`config.mk`:
```
export PLATFORM = asap7
export DESIGN_NAME = mc_ctrl
export DESIGN_NICKNAME = d
export VERILOG_FILES = /design/src/rtl/mc_ctrl.sv
export SDC_FILE = /design/constraint.sdc
export NUM_CORES = 1
export LEC_CHECK = 0
export BUFFER_PORTS_ARGS = -buffer_cell BUFx4_ASAP7_75t_R
export CAP_MARGIN = 15
export CORE_MARGIN = 1
export CORE_UTILIZATION = 49
export CORNER = TC
export CTS_CLUSTER_DIAMETER = 10
export DETAILED_ROUTE_END_ITERATION = 6
export PLACE_DENSITY_LB_ADDON = 0.3
export SLEW_MARGIN = 40
export SYNTH_ARGS = -nofsm -noshare
export SYNTH_HDL_FRONTEND = slang
export SYNTH_SLANG_ARGS = --single-unit
```
`constraint.sdc`:
```
# times in ps, capacitances in fF
create_clock -name clk -period 420 [get_ports clk]
set_input_delay 63 -clock clk [delete_from_list [all_inputs] [get_ports clk]]
set_output_delay 63 -clock clk [all_outputs]
set_load 5 [all_outputs]
```
`src/rtl/mc_ctrl.sv`:
```
// Multi-cycle sequencing controller for the MIPS datapath: walks each instruction through
// FETCH/DECODE/EXEC/MEM/WB and drives datapath selects, write enables and the DM handshake.
module mc_ctrl #(
    parameter int unsigned CNT_W = 32
) (
    input  logic             clk,
    input  logic             reset,
    input  logic [5:0]       opcode,
    input  logic [5:0]       funct,
    input  logic             zero,
    input  logic             dm_ready,
    output logic             ir_wr,
    output logic             pc_wr,
    output logic [1:0]       npc_sel,
    output logic             reg_wr,
    output logic [1:0]       regDst,
    output logic             aluSrc,
    output logic [1:0]       memToReg,
    output logic [2:0]       alu_op,
    output logic             ext_op,
    output logic             dm_req,
    output logic             dm_we,
    output logic             illegal,
    output logic [2:0]       state,
    output logic [CNT_W-1:0] retired
);

    localparam logic [2:0] StIdle   = 3'd0;
    localparam logic [2:0] StFetch  = 3'd1;
    localparam logic [2:0] StDecode = 3'd2;
    localparam logic [2:0] StExec   = 3'd3;
    localparam logic [2:0] StMem    = 3'd4;
    localparam logic [2:0] StWb     = 3'd5;

    localparam logic [3:0] ClsAddu = 4'd0;
    localparam logic [3:0] ClsSubu = 4'd1;
    localparam logic [3:0] ClsJr   = 4'd2;
    localparam logic [3:0] ClsOri  = 4'd3;
    localparam logic [3:0] ClsLui  = 4'd4;
    localparam logic [3:0] ClsLw   = 4'd5;
    localparam logic [3:0] ClsSw   = 4'd6;
    localparam logic [3:0] ClsBeq  = 4'd7;
    localparam logic [3:0] ClsJ    = 4'd8;
    localparam logic [3:0] ClsJal  = 4'd9;
    localparam logic [3:0] ClsIll  = 4'd10;

    logic [2:0]       state_q, state_d;
    logic [3:0]       cls_q, cls_d, cls_dec;
    logic [CNT_W-1:0] retired_q;

    always_comb begin
        cls_dec = ClsIll;
        case (opcode)
            6'h00: begin
                case (funct)
                    6'h21:   cls_dec = ClsAddu;
                    6'h23:   cls_dec = ClsSubu;
                    6'h08:   cls_dec = ClsJr;
                    default: cls_dec = ClsIll;
                endcase
            end
            6'h0d:   cls_dec = ClsOri;
            6'h0f:   cls_dec = ClsLui;
            6'h23:   cls_dec = ClsLw;
            6'h2b:   cls_dec = ClsSw;
            6'h04:   cls_dec = ClsBeq;
            6'h02:   cls_dec = ClsJ;
            6'h03:   cls_dec = ClsJal;
            default: cls_dec = ClsIll;
        endcase
    end

    // Class is captured only in DECODE so later IR changes cannot disturb the instruction.
    assign cls_d = (state_q == StDecode) ? cls_dec : cls_q;

    always_comb begin
        state_d  = state_q;
        ir_wr    = 1'b0;
        pc_wr    = 1'b0;
        npc_sel  = 2'd0;
        reg_wr   = 1'b0;
        regDst   = 2'd0;
        aluSrc   = 1'b0;
        memToReg = 2'd0;
        alu_op   = 3'd0;
        ext_op   = 1'b0;
        dm_req   = 1'b0;
        dm_we    = 1'b0;
        illegal  = 1'b0;
        case (state_q)
            StIdle: state_d = StFetch;
            StFetch: begin
                ir_wr   = 1'b1;
                state_d = StDecode;
            end
            StDecode: begin
                state_d = StFetch;
                case (cls_dec)
                    ClsJ: begin
                        pc_wr   = 1'b1;
                        npc_sel = 2'd2;
                    end
                    ClsJal: begin
                        pc_wr    = 1'b1;
                        npc_sel  = 2'd2;
                        reg_wr   = 1'b1;
                        regDst   = 2'd2;
                        memToReg = 2'd3;
                    end
                    ClsJr: begin
                        pc_wr   = 1'b1;
                        npc_sel = 2'd3;
                    end
                    ClsIll: begin
                        illegal = 1'b1;
                        pc_wr   = 1'b1;
                    end
                    default: state_d = StExec;
                endcase
            end
            StExec: begin
                state_d = StFetch;
                case (cls_q)
                    ClsAddu, ClsSubu: begin
                        reg_wr = 1'b1;
                        regDst = 2'd1;
                        alu_op = (cls_q == ClsSubu) ? 3'd1 : 3'd0;
                        pc_wr  = 1'b1;
                    end
                    ClsOri: begin
                        reg_wr = 1'b1;
                        aluSrc = 1'b1;
                        alu_op = 3'd2;
                        pc_wr  = 1'b1;
                    end
                    ClsLui: begin
                        reg_wr   = 1'b1;
                        memToReg = 2'd2;
                        pc_wr    = 1'b1;
                    end
                    ClsBeq: begin
                        alu_op  = 3'd1;
                        pc_wr   = 1'b1;
                        npc_sel = zero ? 2'd1 : 2'd0;
                    end
                    ClsLw, ClsSw: begin
                        aluSrc  = 1'b1;
                        ext_op  = 1'b1;
                        state_d = StMem;
                    end
                    default: ;
                endcase
            end
            StMem: begin
                dm_req = 1'b1;
                dm_we  = (cls_q == ClsSw);
                aluSrc = 1'b1;
                ext_op = 1'b1;
                if (dm_ready) begin
                    if (cls_q == ClsSw) begin
                        pc_wr   = 1'b1;
                        state_d = StFetch;
                    end else begin
                        state_d = StWb;
                    end
                end
            end
            StWb: begin
                reg_wr   = 1'b1;
                memToReg = 2'd1;
                pc_wr    = 1'b1;
                state_d  = StFetch;
            end
            default: state_d = StIdle;
        endcase
    end

    always_ff @(posedge clk or negedge reset) begin
        if (!reset) begin
            state_q   <= StIdle;
            cls_q     <= ClsIll;
            retired_q <= '0;
        end else begin
            state_q <= state_d;
            cls_q   <= cls_d;
            if (pc_wr) begin
                retired_q <= retired_q + CNT_W'(1);
            end
        end
    end

    assign state   = state_q;
    assign retired = retired_q;

endmodule
```
==> results.md, run 1 <==
- The flow ran to the end, and the final reports show no timing, DRC or antenna violations.
- The internal cell power is approximately 0.00023 W.
- The final-report setup violation count is 0.
- The static leakage power is 42.4 nW.
- The part of the power in combinational logic is 44.7%.
- With fillers left out, the area of the finished cells amounts to 46.2 um^2.
- The count of hold buffers inserted by post-cts repair is 0.
- Summed over all nets, the half-perimeter wirelength after detailed placement is between 500 and 600 um.
- The clock tree from TritonCTS is built.
- The mean instance size in the synthesized netlist is around 0.14 um^2.
- Clock-pin slew was measured on the worst setup and hold paths at 41 ps.
- Data arrives at the worst endpoint at 447 ps.
- Summed over all nets, the switching power comes to about 0.00015 W.
- CTS built an H-tree with a depth of 2.
- Adding up every negative setup slack in the final design gives 0 ps.
- The average wire per standard cell is 1.50 um.
- The top-area cell type share of the netlist area is between 40% and 50%.
- The net switching share of the total power is between 30% and 40%.
- The signed area change from the synthesized netlist to the final layout is 29.4%.
- The post-synthesis register bit count is 39.
- The worst path required time is 456 ps.
- The via count of the first global-routing pass was 2509.
- The transition time of the tightest slew-check pin is approximately 100 ps.
- The area after detailed placement is 45.4 um^2.
- The reg-to-reg startpoint is retired[3].
- In this run the critical register-to-register path is captured at retired[26].
- The number of placement rows is 31.
- The synthesized netlist occupies a cell area of between 30 and 40 um^2.
- The global-route wire length before repair is 1090 um.
- Wire segments on M3 add up to between 300 and 400 um in the final route.
- The ratio of final minimum period to clock period is 97.7%.
- The wire length reported by the detailed router is between 600 and 700 um.
- The category of the worst setup path launch point is a register.
- Synthesis instantiated 29 different standard cells from the library.
- Among all flip-flop cells after synthesis, the most frequent one is DFFASRHQNx1_ASAP7_75t_R.
- Before antenna repair, the detailed router went through 3 iterations.
- The global routing usage summed across all routing layers is around 7.3%.
- The maximum net fanout on the critical path is 6.
- The final layout contains 384 nets.
- Entering global routing, the biggest net connects 40 pins.
- The worst register-to-register path has a setup slack of 10 ps.
- The floorplan step defined a die boundary enclosing around 110 um^2.
- The floorplan step set the die height to 10.5 um.
- The final number of hold-violating endpoints is 0.
- Of all flip-flops after synthesis, the portion carrying an async set or reset was 100%.
- The later pin in the worst-skew pair is clocked with a latency of 56 ps.
- After technology mapping, the gate count stands at 264.
- In the routed layout, each cell is associated on average with a via count of 6.09.
- The worst-case clock skew is 6.39 ps.
- For this block, wires on M2 add up to 245 um.
- The worst setup path is of the reg2reg kind.
- In this run the remaining antenna-violating nets after routing total 0.
- The most common library cell in the layout ignoring fill and taps is BUFx4_ASAP7_75t_R.
- The I/O pin total is 68.
- Once placement completed, the tool counted placed cells totaling 422.
- 0 antenna diodes ended up in the layout.
- CTS placed an instance of BUFx2_ASAP7_75t_R at the clock tree root.
- After synthesis, the cell types taking the most area are DFFASRHQNx1_ASAP7_75t_R, XNOR2x2_ASAP7_75t_R, INVx1_ASAP7_75t_R.
- In this run the power density over the cells is 8140 mW/mm^2.
- The post-layout worst setup margin is 9.61 ps.
- The final period demand of the worst path is 410 ps.
- The final count of pins violating max slew is 0.
- In this run the worst hold path is classified as in2async.
- The share of post-route cells with drive strength above 1 is about 39%.
- The cell accounting for the most synthesized area is DFFASRHQNx1_ASAP7_75t_R.
- Routability-driven placement finished with a final weighted congestion of 0.551.
- Wire segments on M4 add up to around 60 um in the final route.
- The number of DRC violations after detailed routing is 0.
- The worst slew margin relative to its limit is 67.3%.
- The worst hold-check slack is 13.5 ps.
- The routed layout has 2625 vias.
- Timing analysis after detailed placement gives a worst setup slack of 7.10 ps.
- The top cell types in the final layout, fill and taps aside, are BUFx4_ASAP7_75t_R, INVx1_ASAP7_75t_R, DFFASRHQNx1_ASAP7_75t_R, TIEHIx1_ASAP7_75t_R, XNOR2x2_ASAP7_75t_R.
- The number of max-cap violations is 0.
- The die is 10.5 um wide.
- After global routing the overflow that remains totals 0.
- The share of total power dissipated in the clock network is 16.5%.
- The effective utilization at floorplan is 50.3%.
- The maximum clock frequency is 2440 MHz.
- IR analysis of the VDD net gives a maximum drop of 2.27 mV.
- Gates resized during post-CTS repair numbered 0.
- After the first detailed-routing iteration, the DRC count stood at 46.
- The tree built by TritonCTS fans out to 39 sinks.
- Counting along the longest clock path gives a buffer depth of 2.
- The total area inside the core boundary comes to between 70 and 80 um^2.
- The warning count from the yosys run is 1.
- The number of CTS-inserted buffers is 5.
- Setup repair after global routing left no endpoint under its margin.
- For the worst flop-to-flop path, the logic depth is 7.
- The sequential group share of total power is 38.8%.
- The capturing element type of the critical path is a register.
- For this run, the register share of the synthesized area comes to 41.4%.
- The final non-filler cell total is 431.
- Buffers placed on the I/O ports in this run total between 60 and 70.
## critical path, cell delays in order, from the launching register on
cell and delay [ps]:
DFFASRHQNx1_ASAP7_75t_R 71, OR5x1_ASAP7_75t_R 59, OR3x2_ASAP7_75t_R 47, OR4x1_ASAP7_75t_R 46, OR4x1_ASAP7_75t_R 43, OR4x1_ASAP7_75t_R 53
OR5x1_ASAP7_75t_R 56, XNOR2x1_ASAP7_75t_R 14
## cell type report
class,instances,area (um^2)
clock inverters,2,0.190
flip-flops and latches,39,14.8
multi-input cells,157,17.5
repair buffers,73,7.41
well taps,62,1.81
clock buffers,6,0.539
inverters,52,2.27
tie cells,40,1.75
fillers,412,24.7
## through the flow
step / power, W / utilization (%)
detailed placement: 0.000316 / 64.0
global route: 0.000389 / 65.1
finish: 0.000376 / 65.1
CTS: 0.000376 / 65.0
floorplan: 0.000263 / -
global placement: 0.000315 / 64.0
## worst max-delay path by stage
stage	cells past startpoint	endpoint	slack, ps	startpoint
final	7	retired[26]	10	retired[3]
after global routing	7	retired[26]	1	retired[3]
after CTS	7	retired[26]	9	retired[3]
after detailed placement	10	retired[4]	7	opcode[5]
after global placement	10	retired[4]	15	opcode[5]
after floorplan	8	retired[26]	-19	retired[1]
## power groups by stage
stage	logic, W	registers (W)	clock network (W)
4_1_cts	0.000167	0.000146	0.0000632
5_1_grt	0.000176	0.000148	0.0000659
6_report	0.000168	0.000146	0.0000621
3_3_place_gp	0.000166	0.000149	0
3_5_place_dp	0.000167	0.000149	0
2_1_floorplan	0.000118	0.000145	0
## what timing repair did
action,in CTS,in global routing
hold endpoints to repair,0,0
endpoints found under the setup margin,0,1
setup buffers,0,1
## synth_stat cells, types with 3 or more instances
cell type                count
AND4x1_ASAP7_75t_R           5
BUFx2_ASAP7_75t_R           13
AOI21x1_ASAP7_75t_R          3
DFFASRHQNx1_ASAP7_75t_R     39
OR4x1_ASAP7_75t_R           13
AND2x2_ASAP7_75t_R          13
OR4x2_ASAP7_75t_R            5
OR5x1_ASAP7_75t_R            8
OR2x2_ASAP7_75t_R            8
NOR2x1_ASAP7_75t_R           4
OR3x1_ASAP7_75t_R           20
AO21x1_ASAP7_75t_R          10
OAI21x1_ASAP7_75t_R          8
AND3x1_ASAP7_75t_R           9
NAND2x1_ASAP7_75t_R          7
XNOR2x2_ASAP7_75t_R         25
OA21x2_ASAP7_75t_R           6
AND5x1_ASAP7_75t_R           3
INVx1_ASAP7_75t_R           52
## state kept, by name (all words and copies together) (netlist names)
signal / cells
state: 3
cls_q: 4
retired: 32
## cells by family after synthesis
logic type | after synthesis | share of synthesized area, %
other | 2 | 0.245
AO/OA/AOI/OAI | 34 | 11.1
XOR/XNOR | 27 | 12.2
AND/OR/NAND/NOR | 96 | 25.6
buffers and inverters | 66 | 9.43
flip-flops | 39 | 41.4
## metal layers
layer,global-route usage [%],share of wire (%)
M2,16.1,38
M3,14.2,47
M4,2.88,9.3
M5,2.93,5.6
M6,0,0
M7,0,0
Note: power is estimated with default switching activity, not from simulation.
==> run 2: changes to the inputs <==
--- a/config.mk
+++ b/config.mk
@@ -7,8 +7,9 @@
 export LEC_CHECK = 0
 export BUFFER_PORTS_ARGS = -buffer_cell BUFx4_ASAP7_75t_R
 export CAP_MARGIN = 15
+export CORE_ASPECT_RATIO = 0.75
 export CORE_MARGIN = 1
-export CORE_UTILIZATION = 49
+export CORE_UTILIZATION = 55
 export CORNER = TC
 export CTS_CLUSTER_DIAMETER = 10
 export DETAILED_ROUTE_END_ITERATION = 6
==> constraint.sdc (replaced) <==
# times in ps, capacitances in fF
create_clock -name clk -period 410 [get_ports clk]
set_input_delay 61.5 -clock clk [delete_from_list [all_inputs] [get_ports clk]]
set_output_delay 61.5 -clock clk [all_outputs]
set_load 5 [all_outputs]
==> run 2 against run 1 <==
Net effect:
- core utilization grew 11 points
- sequential cell count is the same
- non-clock buffer count increased by 15
- power is 6.5% higher
- sequential share of layout area fell by 0.69 points
- routed wire length is 9.6% higher
- fmax increased by 2.7%
- cell count is 0.70% higher
- combinational power grew 15%
- final area grew 2.2%
==> results.md, run 2 (same netlist as run 1, synthesis figures left out) <==
- The run finished with clean final reports.
- The clock net in this run drives a total of 39 sinks.
- The DRC marker count from the first detailed-route iteration is 115.
- Clock skew on the completed layout was measured at 4.87 ps.
- The maximum net fanout on the critical path is 5.
- The antenna violation net count after detailed routing is 0.
- The net count of the finished layout is ~400.
- Summing over every cut layer, the via total after detailed routing is 2822.
- The worst path arrival time is between 400 and 500 ps.
- Compared with the post-synthesis result, the final layout area differs by 32.3%.
- Using the TritonRoute via totals, the vias-per-cell ratio works out to 6.50.
- The die boundary width is between 10 and 15 um.
- The peak per-stage delay on the critical path is 67 ps.
- For this run, the total global-route usage over all layers was measured as 8.94%.
- The highest-delay cell along the critical path is DFFASRHQNx1_ASAP7_75t_R.
- The area of the die is 101 um^2.
- The final number of hold-violating endpoints was 0.
- The first global-routing pass estimated 1170 um of wire.
- The design draws 0.000400 W.
- The finished layout cell area is 47.2 um^2.
- The most common library cell in the layout ignoring fill and taps is BUFx4_ASAP7_75t_R.
- The post-CTS clock slew at the launch and capture registers of the worst setup and hold paths is 33 ps.
- The share of post-route cells with drive strength above 1 is 41.7%.
- The depth of the CTS H-tree is 2.
- The final-report setup violation count is 0.
- The number of CTS-inserted buffers is 5.
- The clock reaches the later pin of the worst-skew pair after 53 ps.
- The register with the most flip-flops in the layout has 32 of them.
- The final global-route overflow total is 0.
- The top cell types in the final layout, fill and taps aside, are BUFx4_ASAP7_75t_R, INVx1_ASAP7_75t_R, DFFASRHQNx1_ASAP7_75t_R, TIEHIx1_ASAP7_75t_R, XNOR2x2_ASAP7_75t_R.
- Counting the fill cells in the layout gives 315.
- Setup repair after global routing left no endpoint under its margin.
- Entering global routing, the biggest net connects 40 pins.
- The final count of pins violating max slew is 0.
- The critical path is of the reg2reg type.
- The chip height is roughly 9.0 um.
- In the post-route analysis, the smallest setup slack over all paths is ~10 ps.
- The total iterations of the first detailed-routing run is 2.
- The worst path required time is between 400 and 500 ps.
- Max-cap violations in this run came to 0.
- Routability-driven placement finished with a final weighted congestion of 0.562.
- TritonCTS built the clock tree.
- Buffers inserted to repair hold after CTS numbered 0.
- Of the available clock period, the critical path in the final layout requires 97.5%.
- The min-delay analysis places its worst path in the category in2async.
- The initialized floorplan defines 25 standard-cell rows.
- Derived from the worst setup path, the maximum achievable clock frequency is 2500 MHz.
- The worst slew margin relative to its limit is approximately two thirds.
- Across the VDD grid, the largest voltage drop is approximately 3.5 mV.
- The HPWL after detailed placement is ~560 um.
- The setup slack after placement is -1.73 ps.
- The number of DRC violations after detailed routing is 0.
- The area after detailed placement is 46.2 um^2.
- Counting stages on the worst path, the most repeated cell is OR4x1_ASAP7_75t_R.
- The largest buffer count on any clock path is 2.
- The I/O pin total is 68.
- In this run the standard cell core region covers 62.3 um^2.
- The power per standard cell area is 8480 mW/mm^2.
- Measured in cells, the most critical reg-to-reg path has a length of 7.
- The wire length reported by the detailed router is 709 um.
- The analysis attributes to cell leakage a power of ~45 nW.
- The transition time of the tightest slew-check pin is 104 ps.
- The antenna diode instance count is 0.
- Counting I/O delays and the setup requirement, the final critical path takes between 300 and 400 ps.
- Traced cell by cell, the critical path runs through OR5x1 -> OR3x2 -> OR4x1 -> OR4x1 -> OR4x1 -> OR5x1 -> XNOR2x1.
- The via count of the first global-routing pass is approximately 2.7k.
- The average wire per standard cell is 1.63 um.
- The effective utilization at floorplan is 57.3%.
- The number of buffer cells added on primary ports is between 60 and 70.
- The category of the worst setup path launch point is a register.
- STA classifies the critical path endpoint as a register.
- The library cell used as clock root buffer is BUFx2_ASAP7_75t_R.
[run 2: area by class of cell]
cell class / instances / area (um^2) / area share (%)
tap: 50 / 1.46 / 3.09
clock buffer: 8 / 0.787 / 1.67
timing repair buffer: 88 / 8.70 / 18.4
tie: 40 / 1.75 / 3.70
inverter: 52 / 2.29 / 4.85
sequential: 39 / 14.8 / 31.3
multi-input combinational: 157 / 17.5 / 37.0
[run 2: stage by stage]
step / std cells / util [%] / setup TNS (ps) / hold slack, ps
final: 434 / 75.8 / 0 / 18.5
after global routing: 434 / 75.8 / 0 / 18.4
after CTS: 432 / 75.5 / 0 / 20.8
after detailed placement: 423 / 74.1 / -1.73 / 65.8
after global placement: 423 / 74.1 / 0 / 66.1
after floorplan: 302 / - / -78.8 / 34.8
[run 2: timing repair]
action,in CTS,in global routing
setup endpoints to repair,1,2
cloned,0,1
setup buffers,1,1
gates resized for setup,0,1
[run 2: critical path, delay by kind of cell (launching register included)]
family           cells  cell delay (ps)
AND/OR/NAND/NOR      6              301
flip-flops           1               67
XOR/XNOR             1               14
[run 2: final timing paths]
path | from | to | slack (ps)
setup / recovery | retired[4] | retired[26] | 10
hold / removal | reset | retired[3] | 19
setup reg to reg | retired[4] | retired[26] | 10
hold reg to reg | retired[22] | retired[22] | 64
max in group asynchronous | reset | cls_q[1] | 330
min in group clk | opcode[4] | cls_q[2] | 46
[run 2: report_power, final]
part | total, W | switching, W | internal [W]
Clock | 0.0000660 | 0.0000349 | 0.0000310
Combinational | 0.000193 | 0.000103 | 0.0000896
Sequential | 0.000142 | 0.0000152 | 0.000127
[run 2: metal layers]
layer	vias to the layer above	routed length (um)	global-route usage, %
M4	49	79	3.57
M3	197	333	17.1
M5	0	31	2.62
M7	-	0	0
M1	1068	-	-
M6	0	0	0
M2	1508	265	20.5
==> run 3: changes to the inputs <==
--- a/config.mk
+++ b/config.mk
@@ -13,7 +13,7 @@
 export CORNER = TC
 export CTS_CLUSTER_DIAMETER = 10
 export DETAILED_ROUTE_END_ITERATION = 6
-export PLACE_DENSITY_LB_ADDON = 0.3
+export PLACE_DENSITY = 0.81
 export SLEW_MARGIN = 40
 export SYNTH_ARGS = -nofsm -noshare
 export SYNTH_HDL_FRONTEND = slang
==> run 3 against run 2 <==
Net effect:
- power shrank 0.48%
- final area shrank 1.4%
- clock-buffer cell count shrank 1
==> results.md, run 3 (same netlist as run 1, synthesis figures left out) <==
- The run finished with clean final reports.
- During placement, the flow inserted port buffers numbering 66.
- The post-route netlist has 40.4% of its cells at a drive strength greater than 1.
- The final route contains ~2.8k vias.
- Global routing finished with a remaining overflow of 0.
- The number of cells on the worst reg-to-reg path is 7.
- The antenna violation net count after detailed routing is 0.
- The worst path arrival time is ~340 ps.
- The effective utilization at floorplan is between 50% and 60%.
- Summed over all cells, the static leakage comes to approximately 44 nW.
- The final count of pins violating max slew is 0.
- The pin count of the biggest net entering global routing is 40.
- The maximum clock frequency is 2520 MHz.
- The finished layout cell area is 46.6 um^2.
- The global-route wire length before repair is 1150 um.
- For this run, design rule violations remaining after detail routing come to 0.
- The capturing element type of the critical path is a primary output.
- Before CTS, the worst setup slack after placement is 5.96 ps.
- For this run, the detailed router's first-pass iteration total came to 4.
- Setup repair after global routing left no endpoint under its margin.
- The chip height is roughly 9 um.
- The area after detailed placement is ~45 um^2.
- In this run the power spent charging and discharging nets is 0.000155 W.
- The total number of clock tree sinks is 39.
- The sequential group share of total power is ~37%.
- In this run the deepest clock path goes through 2 buffers.
- The category of the worst setup path launch point is a register.
- The worst path required time is roughly 350 ps.
- Routability-driven placement finished with a final weighted congestion of 0.590.
- The reg-to-reg startpoint is retired[4].
- The I/O pin total is 68.
- The library cells used most frequently in the layout, excluding fill and tap cells, are BUFx4_ASAP7_75t_R, INVx1_ASAP7_75t_R, DFFASRHQNx1_ASAP7_75t_R, TIEHIx1_ASAP7_75t_R, XNOR2x2_ASAP7_75t_R.
- Across all register-to-register paths, the minimum setup slack is 13 ps.
- The register with the most flip-flops in the layout has 32 of them.
- The via count of the first global-routing pass was 2582.
- The part of the total power dissipated in the clock network is 17.3%.
- The internal cell power is 0.000244 W.
- Dividing the detail-routed wire length by the instance count gives 1.65 um.
- The core area is 62.3 um^2.
- The clock reaches the later pin of the worst-skew pair after ~54 ps.
- The depth of the CTS H-tree is 2.
- For this design the ratio of total power to cell area is 8560 mW/mm^2.
- The worst-case clock skew is 5.56 ps.
- Across the VDD grid, the largest voltage drop is 3.27 mV.
- From synthesis to final layout, the design area changed by 30.5%.
- The antenna diode instance count is 0.
- The net switching share of the total power is 38.8%.
- In the global route stage, overall resource usage came out at between 8 and 9%.
- Clock-pin slew was measured on the worst setup and hold paths at 37 ps.
- Buffers inserted during clock tree synthesis total 5.
- The final period demand of the worst path is 398 ps.
- Clock tree synthesis selected as its root buffer the cell BUFx2_ASAP7_75t_R.
- The area of the die is 101 um^2.
- The wire length reported by the detailed router is 705 um.
- The worst slew margin relative to its limit is 66.5%.
- The final number of hold-violating endpoints is 0.
- The endpoint of the most critical register-to-register path is retired[26].
- Across the run, the number of max-cap violations was 0.
- The min-delay analysis places its worst path in the category in2async.
- The post-layout worst setup margin is about 12 ps.
- The count of hold buffers inserted by post-cts repair is 0.
- Along the worst path, the maximum fanout reaches 6.
- The DRC marker count from the first detailed-route iteration is ~100.
- The number of placement rows is 25.
- In this run the horizontal extent of the chip is around 11 um.
- Summed over all nets, the half-perimeter wirelength after detailed placement is 567 um.
- The clock tree from TritonCTS is built.
- At the pin with the least slew margin, the transition time is 107 ps.
- The setup TNS is 0 ps.
- Setup violations remaining at the end of the flow were counted as 0.
- The final layout net count is a little under 400.
- After detailed routing, the number of vias per cell comes to 6.58.
- The part of the power in combinational logic is 45.6%.
- The most common library cell in the layout ignoring fill and taps is BUFx4_ASAP7_75t_R.
- The critical setup path kind is reg2out.
- The ratio of final minimum period to clock period is 97.0%.
[run 3: changes by cell type in the layout (fill, tap and decap cells not counted)]
cell,previous run,this run
BUFx8_ASAP7_75t_R,2,1
BUFx3_ASAP7_75t_R,20,13
BUFx2_ASAP7_75t_R,7,5
INVx3_ASAP7_75t_R,0,1
BUFx10_ASAP7_75t_R,0,1
[run 3: power by group through the flow]
stage / clock [W] / combinational, W / sequential (W)
2_1_floorplan: 0 / 0.000121 / 0.000148
3_3_place_gp: 0 / 0.000175 / 0.000152
3_5_place_dp: 0 / 0.000176 / 0.000152
4_1_cts: 0.0000692 / 0.000177 / 0.000148
5_1_grt: 0.0000723 / 0.000188 / 0.000149
6_report: 0.0000689 / 0.000182 / 0.000148
[run 3: worst max path at each step]
stage	start	end	slack, ps	cells past startpoint
finish	cls_q[0]	pc_wr	12	7
global route	retired[4]	retired[26]	2	7
CTS	state[1]	pc_wr	5	7
detailed placement	opcode[0]	retired[20]	6	10
global placement	opcode[0]	retired[20]	10	10
floorplan	retired[1]	retired[26]	-29	8
[run 3: critical path, stage by stage, from the launching register on]
cell,delay (ps)
DFFASRHQNx1_ASAP7_75t_R,83
INVx1_ASAP7_75t_R,30
OR5x1_ASAP7_75t_R,53
AOI211x1_ASAP7_75t_R,17
AO21x1_ASAP7_75t_R,27
AOI21x1_ASAP7_75t_R,21
INVx1_ASAP7_75t_R,17
BUFx4_ASAP7_75t_R,31
[run 3: cell type report]
| class | count | area [um^2] |
|---|---|---|
| Multi-Input combinational cell | 157 | 17.5 |
| Clock inverter | 1 | 0.0729 |
| Clock buffer | 7 | 0.744 |
| Sequential cell | 39 | 14.8 |
| Tap cell | 50 | 1.46 |
| Tie cell | 40 | 1.75 |
| Timing Repair Buffer | 80 | 8.02 |
| Inverter | 52 | 2.29 |
| Fill cell | 324 | 15.7 |
[run 3: timing repair]
action                     4_1_cts  5_1_grt
gates resized for setup          0        1
setup buffers                    0        3
setup endpoints to repair        0        2
[run 3: layer usage]
layer  share of wire, %  vias to the layer above  GRT usage [%]  wire [um]
M3                   46                      220           15.6        323
M2                   35                     1485           20.9        250
M4                   14                       45           3.66         97
M7                    0                        -              0          0
M6                    0                        0              0          0
M5                  4.7                        0           2.84         33
M1                    -                     1053              -          -
[run 3: stage by stage]
step,cells,total power [W],util [%],hold WS (ps)
2_1_floorplan,302,0.000270,-,34.8
3_3_place_gp,415,0.000326,73.0,66.6
3_5_place_dp,415,0.000328,73.0,70.5
4_1_cts,423,0.000394,74.3,18.0
5_1_grt,426,0.000410,74.7,13.9
6_report,426,0.000399,74.7,12.1
